--- config.mk ---
export PLATFORM = asap7
export DESIGN_NAME = conv_window_gen
export DESIGN_NICKNAME = d
export VERILOG_FILES = /design/src/rtl/conv_pkg.sv /design/src/rtl/conv_line_buffer.sv /design/src/rtl/conv_window_gen.sv
export SDC_FILE = /design/constraint.sdc
export NUM_CORES = 1
export LEC_CHECK = 0
export BUFFER_PORTS_ARGS = -buffer_cell BUFx2_ASAP7_75t_R
export CAP_MARGIN = 20
export CORE_MARGIN = 2
export CORE_UTILIZATION = 42
export CORNER = WC
export CTS_CLUSTER_DIAMETER = 20
export CTS_CLUSTER_SIZE = 8
export DETAILED_ROUTE_END_ITERATION = 10
export PLACE_DENSITY = 0.72
export SYNTH_ARGS = -nofsm -noshare
export SYNTH_HDL_FRONTEND = slang
export SYNTH_SLANG_ARGS = --single-unit
--- constraint.sdc ---
# times in ps, capacitances in fF
create_clock -name clk -period 800 [get_ports clk]
set_input_delay 80 -clock clk [delete_from_list [all_inputs] [get_ports clk]]
set_output_delay 80 -clock clk [all_outputs]
set_load 10 [all_outputs]
--- src/rtl/conv_pkg.sv ---
// ---------------------------------------------------------------------------
// conv_pkg
// Shared definitions for the 3x3 convolution datapath: default pixel width,
// kernel geometry and the bit placement of window elements inside a packed
// window bus. The convolution core uses the same helper, so both sides agree
// on element order.
// ---------------------------------------------------------------------------
package conv_pkg;

    localparam int DATA_W_DEF = 8;
    localparam int KSIZE      = 3;
    localparam int WIN_N      = KSIZE * KSIZE;

    // Bit offset of window element k (k = row*KSIZE + col, row 0 = oldest line).
    function automatic int win_bit_off(input int k, input int data_w);
        return k * data_w;
    endfunction

endpackage

--- src/rtl/conv_line_buffer.sv ---
// ---------------------------------------------------------------------------
// conv_line_buffer
// One image line of pixel storage. The read is combinational, so the old
// contents at 'addr' are visible in the same cycle the new pixel is written
// (read-before-write). The contents are not reset.
//
// Ports:
//   clk      clock
//   wr_en    write strobe (one pixel per accepted beat)
//   addr     column address, also used for the read port
//   wr_data  pixel to store at addr
//   rd_data  current contents at addr
// ---------------------------------------------------------------------------
module conv_line_buffer
    import conv_pkg::*;
#(
    parameter int DATA_W = DATA_W_DEF,
    parameter int IMG_W  = 64,
    localparam int AW    = $clog2(IMG_W)
) (
    input  logic              clk,
    input  logic              wr_en,
    input  logic [AW-1:0]     addr,
    input  logic [DATA_W-1:0] wr_data,
    output logic [DATA_W-1:0] rd_data
);

    logic [DATA_W-1:0] mem_q [IMG_W];

    always_ff @(posedge clk) begin
        if (wr_en) begin
            mem_q[addr] <= wr_data;
        end
    end

    assign rd_data = mem_q[addr];

endmodule

--- src/rtl/conv_window_gen.sv ---
// ---------------------------------------------------------------------------
// conv_window_gen
// Turns a raster-order pixel stream into 3x3 windows for the convolution
// core. Two line buffers hold the previous two lines; three 3-deep shift rows
// form the window. One window is emitted per interior position
// (row>=2, col>=2) through a single output register stage.
//
// Ports:
//   clk, rst      clock, asynchronous active-high reset
//   in_pixel      incoming pixel
//   in_valid      in_pixel / in_sof valid
//   in_sof        first pixel of a frame (qualified by in_valid)
//   in_ready      beat accepted this cycle when in_valid is also high
//   win_data      packed window, element k at [k*DATA_W +: DATA_W]
//   win_valid     win_data holds a window
//   win_ready     downstream accepts the window
//   win_last      final window of the frame (with win_valid)
//   sof_misalign  one-cycle pulse: in_sof accepted away from position (0,0)
// ---------------------------------------------------------------------------
module conv_window_gen
    import conv_pkg::*;
#(
    parameter int DATA_W = DATA_W_DEF,
    parameter int IMG_W  = 64,
    parameter int IMG_H  = 64
) (
    input  logic                    clk,
    input  logic                    rst,
    input  logic [DATA_W-1:0]       in_pixel,
    input  logic                    in_valid,
    input  logic                    in_sof,
    output logic                    in_ready,
    output logic [WIN_N*DATA_W-1:0] win_data,
    output logic                    win_valid,
    input  logic                    win_ready,
    output logic                    win_last,
    output logic                    sof_misalign
);

    localparam int CW = $clog2(IMG_W);
    localparam int RW = $clog2(IMG_H);
    localparam logic [CW-1:0] COL_MAX = CW'(IMG_W - 1);
    localparam logic [RW-1:0] ROW_MAX = RW'(IMG_H - 1);
    localparam logic [CW-1:0] COL_MIN_WIN = CW'(KSIZE - 1);
    localparam logic [RW-1:0] ROW_MIN_WIN = RW'(KSIZE - 1);

    // ------------------------------------------------------------------
    // State
    // ------------------------------------------------------------------
    logic [RW-1:0] row_q, row_d;
    logic [CW-1:0] col_q, col_d;

    // win_q[r][c]: r=0 top (row-2), c=0 leftmost (oldest column)
    logic [KSIZE-1:0][KSIZE-1:0][DATA_W-1:0] win_q, win_d;

    logic [WIN_N*DATA_W-1:0] win_data_q, win_data_d;
    logic                    win_valid_q, win_valid_d;
    logic                    win_last_q, win_last_d;
    logic                    sof_misalign_q, sof_misalign_d;

    // ------------------------------------------------------------------
    // Handshake and position
    // ------------------------------------------------------------------
    logic          accept;
    logic [RW-1:0] pos_row;
    logic [CW-1:0] pos_col;
    logic          emit;

    logic [DATA_W-1:0] lb0_rd, lb1_rd;
    logic [KSIZE-1:0][DATA_W-1:0] new_col;
    logic [WIN_N*DATA_W-1:0] win_pack;

    // rst is included so the source sees not-ready while reset is held.
    assign in_ready = !rst && (!win_valid_q || win_ready);
    assign accept   = in_valid && in_ready;

    // An accepted sof pins this beat to (0,0) whatever the counters say.
    assign pos_row = (in_sof) ? '0 : row_q;
    assign pos_col = (in_sof) ? '0 : col_q;

    // col>=2 gating keeps windows from mixing the end of one line with
    // the start of the next.
    assign emit = accept && (pos_row >= ROW_MIN_WIN) && (pos_col >= COL_MIN_WIN);

    always_comb begin
        row_d = row_q;
        col_d = col_q;
        if (accept) begin
            if (pos_col == COL_MAX) begin
                col_d = '0;
                row_d = (pos_row == ROW_MAX) ? '0 : pos_row + RW'(1);
            end else begin
                col_d = pos_col + CW'(1);
                row_d = pos_row;
            end
        end
    end

    assign sof_misalign_d = accept && in_sof && ((row_q != '0) || (col_q != '0));

    // ------------------------------------------------------------------
    // Line buffers: LB0 holds line row-1, LB1 holds line row-2. Both are
    // read at the current column before being overwritten.
    // ------------------------------------------------------------------
    conv_line_buffer #(
        .DATA_W (DATA_W),
        .IMG_W  (IMG_W)
    ) u_lb0 (
        .clk     (clk),
        .wr_en   (accept),
        .addr    (pos_col),
        .wr_data (in_pixel),
        .rd_data (lb0_rd)
    );

    conv_line_buffer #(
        .DATA_W (DATA_W),
        .IMG_W  (IMG_W)
    ) u_lb1 (
        .clk     (clk),
        .wr_en   (accept),
        .addr    (pos_col),
        .wr_data (lb0_rd),
        .rd_data (lb1_rd)
    );

    // ------------------------------------------------------------------
    // Window shift rows
    // ------------------------------------------------------------------
    assign new_col[0] = lb1_rd;
    assign new_col[1] = lb0_rd;
    assign new_col[2] = in_pixel;

    always_comb begin
        win_d = win_q;
        if (accept) begin
            for (int r = 0; r < KSIZE; r++) begin
                for (int c = 0; c < KSIZE - 1; c++) begin
                    win_d[r][c] = win_q[r][c+1];
                end
                win_d[r][KSIZE-1] = new_col[r];
            end
        end
    end

    // Post-shift window flattened into core element order.
    always_comb begin
        win_pack = '0;
        for (int k = 0; k < WIN_N; k++) begin
            win_pack[win_bit_off(k, DATA_W) +: DATA_W] = win_d[k / KSIZE][k % KSIZE];
        end
    end

    // ------------------------------------------------------------------
    // Output register: reloads on emit (also when the previous window is
    // leaving the same cycle), clears on handshake otherwise, holds on stall.
    // ------------------------------------------------------------------
    always_comb begin
        win_valid_d = win_valid_q;
        win_data_d  = win_data_q;
        win_last_d  = win_last_q;
        if (emit) begin
            win_valid_d = 1'b1;
            win_data_d  = win_pack;
            win_last_d  = (pos_row == ROW_MAX) && (pos_col == COL_MAX);
        end else if (win_ready) begin
            win_valid_d = 1'b0;
        end
    end

    always_ff @(posedge clk or posedge rst) begin
        if (rst) begin
            row_q          <= '0;
            col_q          <= '0;
            win_q          <= '0;
            win_data_q     <= '0;
            win_valid_q    <= 1'b0;
            win_last_q     <= 1'b0;
            sof_misalign_q <= 1'b0;
        end else begin
            row_q          <= row_d;
            col_q          <= col_d;
            win_q          <= win_d;
            win_data_q     <= win_data_d;
            win_valid_q    <= win_valid_d;
            win_last_q     <= win_last_d;
            sof_misalign_q <= sof_misalign_d;
        end
    end

    assign win_data     = win_data_q;
    assign win_valid    = win_valid_q;
    assign win_last     = win_last_q;
    assign sof_misalign = sof_misalign_q;

endmodule

==> results.py, run 1 <==
metrics = {
    "outcome": {
        "outcome": "completed",
    },
    "cells_and_area": {
        "syn_to_final_growth_pct": 10.2,
        "antenna_cells": 0,
        "layout-drive-gt1-share_pct": 31.4,
        "fillers": 8394,
        "postLayoutCoreUtil_pct": 46.7,
        "fin_area_um2": 878,
        "nets": 6069,
    },
    "grt": {
        "grt_overflow": 0,
        "grt_pass1_vias": 48000,
        "grt_max_degree": 82,
        "grt.total_usage_pct": 10.2,
        "grt_pass1_wl_um": 29100,
    },
    "floorplanning": {
        "dieWidth_um": 47.5,
        "ioPinCount": 89,
        "std_cell_rows": 160,
        "die_area_mm2": 0.00226,
        "core_mm2": 0.00188,
        "start_util_pct": 42.4,
        "die_h_um": 47.5,
    },
    "place": {
        "dpl_worst_slack_ps": 51.7,
        "dp_hpwl_um": 12600,
        "gp_congestion": 0.598,
        "postPlaceCellArea_um2": 797,
        "io_buffer_count": 88,
    },
    "clock_network": {
        "cts_tree": "built",
        "cts_buffer_depth": 3,
        "insertion_delay_ps": 159,
        "cts_buffers": 165,
        "cts_sinks": 1183,
        "cts_root_buf": "BUFx16f",
        "cts.clk_slew.worst_paths_ps": 16,
        "htree_levels": 4,
    },
    "worst_setup_path": {
        "path_class": "flip-flop to flip-flop",
        "r2r_setup_slack_ps": 21,
        "end_kind": "flip-flop",
        "critPathLaunchType": "flip-flop",
        "crit_fanout": 25,
        "required_ps": 912,
        "worstPathArrival_ps": 891,
    },
    "yosys": {
        "synth-seq-cells": 1183,
        "ys_seq_area_share_pct": 45.1,
        "synth.avg_cell_area_um2": 0.133,
        "async_flop_share_pct": 13.4,
        "synth_flop_cell": "DFFHQNx1",
        "synth_warnings": 1,
        "yosys.cell_types.count": 49,
        "syn_area_um2": 796,
        "syn-instance-count": 5975,
    },
    "detailed_routing": {
        "wire_per_inst_um": 3.06,
        "first_pass_iters": 6,
        "viasPerCell": 8.61,
        "route.detailed.drc": 0,
        "vias": 56000,
        "final_antenna_net_count": 0,
        "first_iter_violations": 1282,
        "drt_wl_total_um": 19900,
    },
    "sta": {
        "fin_crit_sh_pct": 97.3,
        "whs_ps": 18.2,
        "slew_violations": 0,
        "setup_violations": 0,
        "tightest_slew_ps": 282,
        "hold_violations": 0,
        "skew_ps": 22.1,
        "fmax_mhz": 1280,
        "period_needed_ps": 779,
        "maxSlewHeadroom_pct": 12.0,
        "fin_tns_setup_ps": 0,
        "fin_ws_ps": 21.3,
        "rsz0062_at_grt": "false",
    },
    "power": {
        "ir_drop_mv": 6.10,
        "leakage_uw": 11.8,
        "p_per_area_mw_per_mm2": 6400,
    },
    "run": {
        "max-cap-violations": 0,
    },
    "min_path": {
        "hp-class": "input pin to asynchronous set/reset pin",
    },
}
[final timing paths]
kind	from	to	depth (start not counted)
setup / recovery	col_q[0]$_DFFE_PP0P_	win_q[47]$_DFF_PP0_	11
hold / removal	rst	win_data[12]$_DFFE_PP0P_	4
setup reg to reg	col_q[0]$_DFFE_PP0P_	win_q[47]$_DFF_PP0_	11
hold reg to reg	win_q[3]$_DFF_PP0_	win_q[3]$_DFF_PP0_	1
max in group asynchronous	rst	win_data[53]$_DFFE_PP0P_	5
min in group clk	in_pixel[2]	u_lb0.mem_q[12][2]$_DFFE_PP_	2
[cells by family after synthesis]
kind of cell              Yosys count  synth area share (%)
DFF                              1183                  45.1
other                               1               0.00549
and+or+nand+nor                  1908                  21.2
AOI/OAI and AO/OA                2098                  26.8
xor gates and xnor gates            3                0.0604
buffers and inverters             782                  6.92
[synthesized netlist by cell type (all sizes together), types with 31 or more instances]
cell type / instances / area (um2)
NAND2: 716 / 62.7
AO221: 56 / 8.16
NOR2: 491 / 43.0
DFFASRHQN: 159 / 60.3
OA211: 135 / 15.7
INV: 222 / 9.84
BUF: 560 / 45.3
AND2: 366 / 32.2
OR5: 31 / 3.62
AOI21: 54 / 6.30
AO32: 42 / 4.90
DFFHQN: 1024 / 299
OA21: 772 / 78.8
OR3: 124 / 10.8
AO21: 910 / 79.6
AND3: 130 / 11.4
[critical path, cell delays in order (launching register included)]
cell and delay, ps:
DFFASRHQNx1 96, BUFx6f 49, BUFx6f 51, NAND2x1 23, BUFx2 68, OA22x2 54
OA211x2 58, OR3x1 51, OA211x2 68, OAI22x1 82, BUFx6f 71, OA21x2 46
[metal layers]
metal,global-route usage [%],routed length [um]
M4,2.68,2600
M2,24.9,7430
M7,0.0584,12
M6,0.0535,11
M5,1.96,465
M3,20.1,9370
[layout by cell type, fill, tap and decap left out, types with 6 or more instances in the layout]
cell	n
AND2x2	363
AND3x1	130
AND4x1	9
AO21x1	909
AO221x1	56
AO222x2	26
AO22x1	7
AO32x1	41
AOI211x1	6
AOI21x1	54
BUFx2	232
BUFx24	166
BUFx3	52
BUFx5	19
BUFx6f	46
DFFASRHQNx1	159
DFFHQNx1	1024
INVx1	214
NAND2x1	715
NOR2x1	490
OA211x2	135
OA21x2	772
OA222x2	9
OA22x2	22
OA33x2	8
OAI21x1	30
OR2x2	26
OR3x1	124
OR4x1	13
OR5x1	31
TIEHIx1	159
[final cells by class]
| cell class | instances | area, um2 | share of cell area [%] |
|---|---|---|---|
| Tap cell | 401 | 11.7 | 1.33 |
| Multi-Input combinational cell | 4009 | 382 | 43.6 |
| Clock buffer | 200 | 75.3 | 8.58 |
| Inverter | 222 | 10.0 | 1.14 |
| Clock inverter | 12 | 4.43 | 0.505 |
| Timing Repair Buffer | 316 | 28.0 | 3.19 |
| Tie cell | 159 | 6.95 | 0.792 |
| Sequential cell | 1183 | 359 | 40.9 |
[state kept, by name, summed over array words and instances, names as in the netlist]
signal / count
col_q: 6
win_q: 72
win_data: 72
row_q: 6
u_lb0.mem_q: 512
win_valid: 1
sof_misalign: 1
win_last: 1
u_lb1.mem_q: 512
[stage by stage]
step / total power [uW] / instances
floorplan: 3100 / 6133
global placement: 3300 / 6279
detailed placement: 3310 / 6279
CTS: 5610 / 6502
global route: 5730 / 6502
finish: 5610 / 6502
[repair_timing]
action / 4_1_cts / 5_1_grt
endpoints found under the hold margin: 145 / 0
gates resized for setup: 0 / 0
setup buffers: 0 / 0
hold buffers: 11 / 0
[where the power goes]
| group | total, uW | internal (uW) | leakage, uW | switching [uW] |
|---|---|---|---|---|
| Sequential | 1910 | 1770 | 3.72 | 139 |
| Clock | 2320 | 1690 | 1.74 | 631 |
| Combinational | 1380 | 579 | 6.33 | 795 |
Note: power is estimated with default switching activity, not from simulation.
==> inputs of run 2 (changes only) <==
--- a/config.mk
+++ b/config.mk
@@ -13,7 +13,7 @@
 export CTS_CLUSTER_DIAMETER = 20
 export CTS_CLUSTER_SIZE = 8
 export DETAILED_ROUTE_END_ITERATION = 10
-export PLACE_DENSITY = 0.72
+export PLACE_DENSITY = 0.64
 export SYNTH_ARGS = -nofsm -noshare
 export SYNTH_HDL_FRONTEND = slang
 export SYNTH_SLANG_ARGS = --single-unit
==> run 2 against run 1 <==
Global-route usage increased by 0.27 points. Non-clock buffer count increased by 10. Count of clock-buffer cells in the layout decreased by 3. Combinational power about the same. Sequential power about the same. Largest power group unchanged. Flip-flop and latch count unchanged. Die area unchanged. Clock skew increased by 0.57 ps. Largest cell class unchanged.
==> results.py, run 2 (synthesis gave the netlist of run 1 again) <==
metrics = {
    "cells_and_area": {
        "syn_to_final_growth_pct": 10.3,
        "final_common_cell": "DFFHQNx1",
        "top_regs": "u_lb0.mem_q: 512 flops, u_lb1.mem_q: 512 flops",
        "layout_common_cells": "DFFHQNx1 (1024), AO21x1 (909), OA21x2 (772)",
        "fillers": 8654,
        "antenna_cells": 0,
        "nets": 6079,
        "layout-drive-gt1-share_pct": 31.5,
    },
    "worst_setup_path": {
        "cp_cell_sequence": "BUFx5 > BUFx2 > OR3x1 > OA21x2 > NOR2x1 > OR4x1 > AO22x1 > OR4x1 > OA211x2 > AO21x1",
        "required_ps": 937,
        "worstReg2RegEnd": "win_data[20]$_DFFE_PP0P_",
        "crit_top_cell": "OR4x1",
        "critPathLaunchType": "flip-flop",
        "path_buf_inv": 2,
        "cp_top_family": "buffers and inverters",
        "cpPeakStageDelay_ps": 139,
        "crit_slowest_cell": "BUFx2",
        "path_class": "flip-flop to flip-flop",
        "end_kind": "flip-flop",
        "crit_fanout": 59,
        "r2r_start": "col_q[0]$_DFFE_PP0P_",
        "r2r_setup_slack_ps": 26,
        "worstPathArrival_ps": 910,
        "r2r_cells": 10,
    },
    "place": {
        "dp_hpwl_um": 12900,
        "io_buffer_count": 88,
        "gp_congestion": 0.604,
    },
    "sta": {
        "skew_ps": 22.7,
        "fin_tns_setup_ps": 0,
        "period_needed_ps": 774,
        "setup_violations": 0,
        "tightest_slew_ps": 308,
        "fmax_mhz": 1290,
        "maxSlewHeadroom_pct": 3.69,
        "slew_violations": 0,
        "rsz0062_at_grt": "false",
        "hold_violations": 0,
        "fin_crit_sh_pct": 96.7,
    },
    "floorplanning": {
        "dieWidth_um": 47.5,
        "std_cell_rows": 160,
        "die_area_mm2": 0.00226,
        "ioPinCount": 89,
        "core_mm2": 0.00188,
        "start_util_pct": 42.4,
        "die_h_um": 47.5,
    },
    "clock_network": {
        "cts_buffer_depth": 3,
        "htree_levels": 4,
        "cts_tree": "built",
        "insertion_delay_ps": 161,
        "cts.hold.buffers_added": 16,
        "cts_resized": 0,
        "cts.clk_slew.worst_paths_ps": 16,
        "cts_sinks": 1183,
        "cts_root_buf": "BUFx16f",
        "post-cts-setup-buffer-count": 0,
        "cts_buffers": 165,
    },
    "detailed_routing": {
        "route.detailed.drc": 0,
        "first_iter_violations": 1341,
        "first_pass_iters": 5,
        "drt_wl_total_um": 20500,
        "vias": 55700,
        "final_antenna_net_count": 0,
        "wire_per_inst_um": 3.15,
        "viasPerCell": 8.56,
    },
    "power": {
        "power.total_uw": 5620,
        "p_per_area_mw_per_mm2": 6400,
        "seq_power_share_pct": 34.0,
        "leakage_uw": 11.8,
        "p_sw_share_pct": 27.9,
        "internal_power_uw": 4040,
        "share_comb_of_total_power_pct": 24.7,
        "ir_drop_mv": 4.99,
        "p_switching_uw": 1570,
        "p_clk_share_pct": 41.3,
    },
    "grt": {
        "grt_overflow": 0,
        "grt.total_usage_pct": 10.4,
        "grt_pass1_vias": 47400,
        "grt_max_degree": 97,
        "grt_pass1_wl_um": 29600,
    },
    "min_path": {
        "hp-class": "input pin to flip-flop",
        "hold_depth": 2,
        "min_from": "in_pixel[2]",
        "hold-path-endpoint": "win_q[66]$_DFF_PP0_",
    },
    "run": {
        "max-cap-violations": 0,
    },
    "outcome": {
        "outcome": "completed",
    },
}
-- run 2: cell types whose count changed in the layout (fill, tap and decap cells not counted) --
cell,previous run,this run
BUFx5,19,25
BUFx6f,46,43
BUFx2,232,234
BUFx3,52,54
CKINVDCx16,4,5
CKINVDCx20,2,1
INVx3,3,2
INVx4,0,1
INVx8,3,4
-- run 2: power by group through the flow --
| stage | combinational [uW] | clock, uW | sequential (uW) |
|---|---|---|---|
| after floorplan | 1170 | 0 | 1930 |
| after global placement | 1380 | 0 | 1940 |
| after detailed placement | 1380 | 0 | 1950 |
| after CTS | 1390 | 2330 | 1910 |
| after global routing | 1440 | 2390 | 1920 |
| final | 1390 | 2320 | 1910 |
-- run 2: metrics by stage --
step	cells	instance area (um2)	hold slack, ps	worst slack, ps	util [%]
after floorplan	6133	803	73.7	153	-
after global placement	6284	797	76.2	53.3	42.5
after detailed placement	6284	797	76.5	49.7	42.5
after CTS	6510	878	3.12	37.6	46.8
after global routing	6510	878	6.57	10.3	46.8
final	6510	878	15.1	26.4	46.8
-- run 2: worst max-delay path by stage --
| stage | from | to | slack (ps) | cells after the start |
|---|---|---|---|---|
| after global routing | col_q[0]$_DFFE_PP0P_ | win_data[20]$_DFFE_PP0P_ | 10 | 10 |
| after floorplan | col_q[1]$_DFFE_PP0P_ | row_q[4]$_DFFE_PP0P_ | 153 | 9 |
| after detailed placement | col_q[0]$_DFFE_PP0P_ | win_data[20]$_DFFE_PP0P_ | 50 | 10 |
| after global placement | col_q[0]$_DFFE_PP0P_ | win_data[20]$_DFFE_PP0P_ | 53 | 10 |
| final | col_q[0]$_DFFE_PP0P_ | win_data[20]$_DFFE_PP0P_ | 26 | 10 |
| after CTS | col_q[0]$_DFFE_PP0P_ | win_data[20]$_DFFE_PP0P_ | 38 | 10 |
-- run 2: final cells by class --
cell class | instances | area [um2] | area share [%]
clock buffers | 197 | 75.1 | 8.55
clock inverters | 13 | 4.46 | 0.508
inverters | 222 | 10.0 | 1.14
multi-input cells | 4009 | 382 | 43.5
flip-flops and latches | 1183 | 359 | 40.9
well taps | 401 | 11.7 | 1.33
tie cells | 159 | 6.95 | 0.792
repair buffers | 326 | 28.8 | 3.28
-- run 2: layer usage --
layer	vias up	GRT usage [%]	routed length (um)
M1	20200	-	-
M2	31500	25.9	8080
M3	3578	20.7	9730
M4	375	2.41	2190
M5	7	1.84	462
M6	0	0	12
M7	-	0	0
-- run 2: worst register-to-register path, delay by kind of cell (launching register included) --
kind	cells	stage delay [ps]
buffers and inverters	2	263
AO/OA/AOI/OAI	4	177
flip-flops	1	103
AND/OR/NAND/NOR	4	213
==> inputs of run 3 (changes only) <==
--- a/config.mk
+++ b/config.mk
@@ -5,7 +5,6 @@
 export SDC_FILE = /design/constraint.sdc
 export NUM_CORES = 1
 export LEC_CHECK = 0
-export BUFFER_PORTS_ARGS = -buffer_cell BUFx2_ASAP7_75t_R
 export CAP_MARGIN = 20
 export CORE_MARGIN = 2
 export CORE_UTILIZATION = 42
@@ -13,6 +12,7 @@
 export CTS_CLUSTER_DIAMETER = 20
 export CTS_CLUSTER_SIZE = 8
 export DETAILED_ROUTE_END_ITERATION = 10
+export DONT_BUFFER_PORTS = 1
 export PLACE_DENSITY = 0.64
 export SYNTH_ARGS = -nofsm -noshare
 export SYNTH_HDL_FRONTEND = slang
==> run 3 against run 2 <==
Worst hold slack got worse by 1.6 ps. Die area did not move. Design area shrank 0.58%. Power decreased by 0.68%. Flip-flop and latch count unchanged. Via count down 0.30%. Register-to-register slack lost 15 ps. Critical endpoint is now win_data[18]$_DFFE_PP0P_.
==> results.py, run 3 (synthesis gave the netlist of run 1 again) <==
metrics = {
    "run": {
        "max-cap-violations": 0,
    },
    "power": {
        "ir_drop_mv": 5.01,
        "p_clk_share_pct": 41.7,
        "internal_power_uw": 4010,
        "share_comb_of_total_power_pct": 24.1,
        "p_switching_uw": 1560,
        "p_per_area_mw_per_mm2": 6400,
        "leakage_uw": 11.8,
        "seq_power_share_pct": 34.3,
        "p_sw_share_pct": 28.0,
    },
    "cells_and_area": {
        "fin_area_um2": 873,
        "final_common_cell": "DFFHQNx1",
        "layout-drive-gt1-share_pct": 30.6,
        "layout_common_cells": "DFFHQNx1 (1024), AO21x1 (909), OA21x2 (772)",
        "top_regs": "u_lb0.mem_q: 512 flops, u_lb1.mem_q: 512 flops",
        "nets": 5989,
        "syn_to_final_growth_pct": 9.64,
        "antenna_cells": 0,
    },
    "sta": {
        "slew_violations": 0,
        "fin_crit_sh_pct": 98.5,
        "hold_violations": 0,
        "skew_ps": 21.6,
        "rsz0062_at_grt": "false",
        "tightest_slew_ps": 309,
        "maxSlewHeadroom_pct": 3.50,
        "setup_violations": 0,
        "fmax_mhz": 1270,
        "period_needed_ps": 788,
        "fin_tns_setup_ps": 0,
    },
    "clock_network": {
        "cts_buffers": 165,
        "cts_tree": "built",
        "insertion_delay_ps": 159,
        "cts.clk_slew.worst_paths_ps": 15,
        "cts_sinks": 1183,
        "cts_root_buf": "BUFx16f",
        "htree_levels": 4,
        "cts_buffer_depth": 3,
    },
    "detailed_routing": {
        "drt_wl_total_um": 20800,
        "first_pass_iters": 5,
        "final_antenna_net_count": 0,
        "wire_per_inst_um": 3.23,
        "route.detailed.drc": 0,
        "viasPerCell": 8.65,
        "first_iter_violations": 1227,
        "vias": 55600,
    },
    "worst_setup_path": {
        "required_ps": 913,
        "path_class": "flip-flop to flip-flop",
        "critPathLaunchType": "flip-flop",
        "worstPathArrival_ps": 901,
        "cpPeakStageDelay_ps": 98,
        "crit_top_cell": "AO21x1",
        "crit_slowest_cell": "DFFASRHQNx1",
        "crit_fanout": 82,
        "end_kind": "flip-flop",
        "cp_cell_sequence": "BUFx5 > BUFx6f > AND2x2 > AO21x1 > AO32x1 > OR5x1 > AO33x2 > OA211x2 > NOR2x1 > AO21x1",
    },
    "floorplanning": {
        "ioPinCount": 89,
        "core_mm2": 0.00188,
        "std_cell_rows": 160,
        "start_util_pct": 42.4,
        "dieWidth_um": 47.5,
        "die_h_um": 47.5,
        "die_area_mm2": 0.00226,
    },
    "place": {
        "dp_hpwl_um": 13000,
        "postPlaceCellArea_um2": 790,
        "io_buffer_count": 0,
        "gp_congestion": 0.590,
    },
    "grt": {
        "grt_pass1_wl_um": 29900,
        "grt_max_degree": 156,
        "grt_overflow": 0,
        "grt.total_usage_pct": 10.6,
        "grt_pass1_vias": 47200,
    },
    "min_path": {
        "hp-class": "input pin to asynchronous set/reset pin",
    },
    "outcome": {
        "outcome": "completed",
    },
}
-- run 3: changes by cell type in the layout (fill, tap and decap cells not counted), sizes merged --
cell  delta
BUF     -84
-- run 3: final cells by class --
type	instances	area, um2
Timing Repair Buffer	236	23.2
Clock inverter	13	4.52
Tie cell	159	6.95
Sequential cell	1183	359
Inverter	222	10.0
Fill cell	8682	1000
Multi-Input combinational cell	4009	382
Tap cell	401	11.7
Clock buffer	203	75.6
-- run 3: worst max-delay path, delay by kind of cell, from the launching register on --
| kind | cells | cell delay (ps) |
|---|---|---|
| compound gates | 5 | 251 |
| buf+inv | 2 | 132 |
| flops | 1 | 98 |
| simple gates | 3 | 174 |
-- run 3: final timing paths --
| path | endpoint | from | cells after the start | slack (ps) |
|---|---|---|---|---|
| max in group asynchronous | row_q[2]$_DFFE_PP0P_ | rst | 4 | 689 |
| setup reg to reg | win_data[18]$_DFFE_PP0P_ | col_q[0]$_DFFE_PP0P_ | 10 | 12 |
| setup / recovery | win_data[18]$_DFFE_PP0P_ | col_q[0]$_DFFE_PP0P_ | 10 | 12 |
| hold reg to reg | u_lb1.mem_q[63][0]$_DFFE_PP_ | u_lb1.mem_q[63][0]$_DFFE_PP_ | 1 | 79 |
| min in group clk | u_lb0.mem_q[15][3]$_DFFE_PP_ | in_pixel[3] | 2 | 28 |
| hold / removal | win_data[36]$_DFFE_PP0P_ | rst | 4 | 14 |
-- run 3: per-layer routing --
layer | global-route usage, % | vias to the layer above | routed length [um]
M7 | 0 | - | 0
M6 | 0 | 0 | 4
M5 | 1.88 | 4 | 478
M1 | - | 20100 | -
M2 | 25.9 | 31400 | 8020
M3 | 20.8 | 3742 | 9790
M4 | 3.10 | 402 | 2480
-- run 3: repair_timing --
item,in CTS,in global routing
setup buffers,0,0
hold buffers,32,0
hold endpoints to repair,707,0
-- run 3: power groups by stage --
| stage | Combinational [uW] | Clock [uW] | Sequential (uW) |
|---|---|---|---|
| 2_1_floorplan | 1170 | 0 | 1930 |
| 3_3_place_gp | 1310 | 0 | 1940 |
| 3_5_place_dp | 1320 | 0 | 1940 |
| 4_1_cts | 1340 | 2330 | 1910 |
| 5_1_grt | 1390 | 2390 | 1920 |
| 6_report | 1340 | 2330 | 1910 |
-- run 3: stage by stage --
| stage | hold slack (ps) | power [uW] | util (%) | cells | setup WS, ps |
|---|---|---|---|---|---|
| after global placement | 76.1 | 3260 | 42.1 | 6178 | 73.2 |
| after detailed placement | 76.5 | 3260 | 42.1 | 6178 | 72.4 |
| final | 13.5 | 5580 | 46.5 | 6426 | 11.7 |
| after CTS | 2.24 | 5590 | 46.5 | 6426 | 60.0 |
| after floorplan | 73.7 | 3100 | - | 6133 | 153 |
| after global routing | 9.61 | 5710 | 46.5 | 6426 | 4.99 |
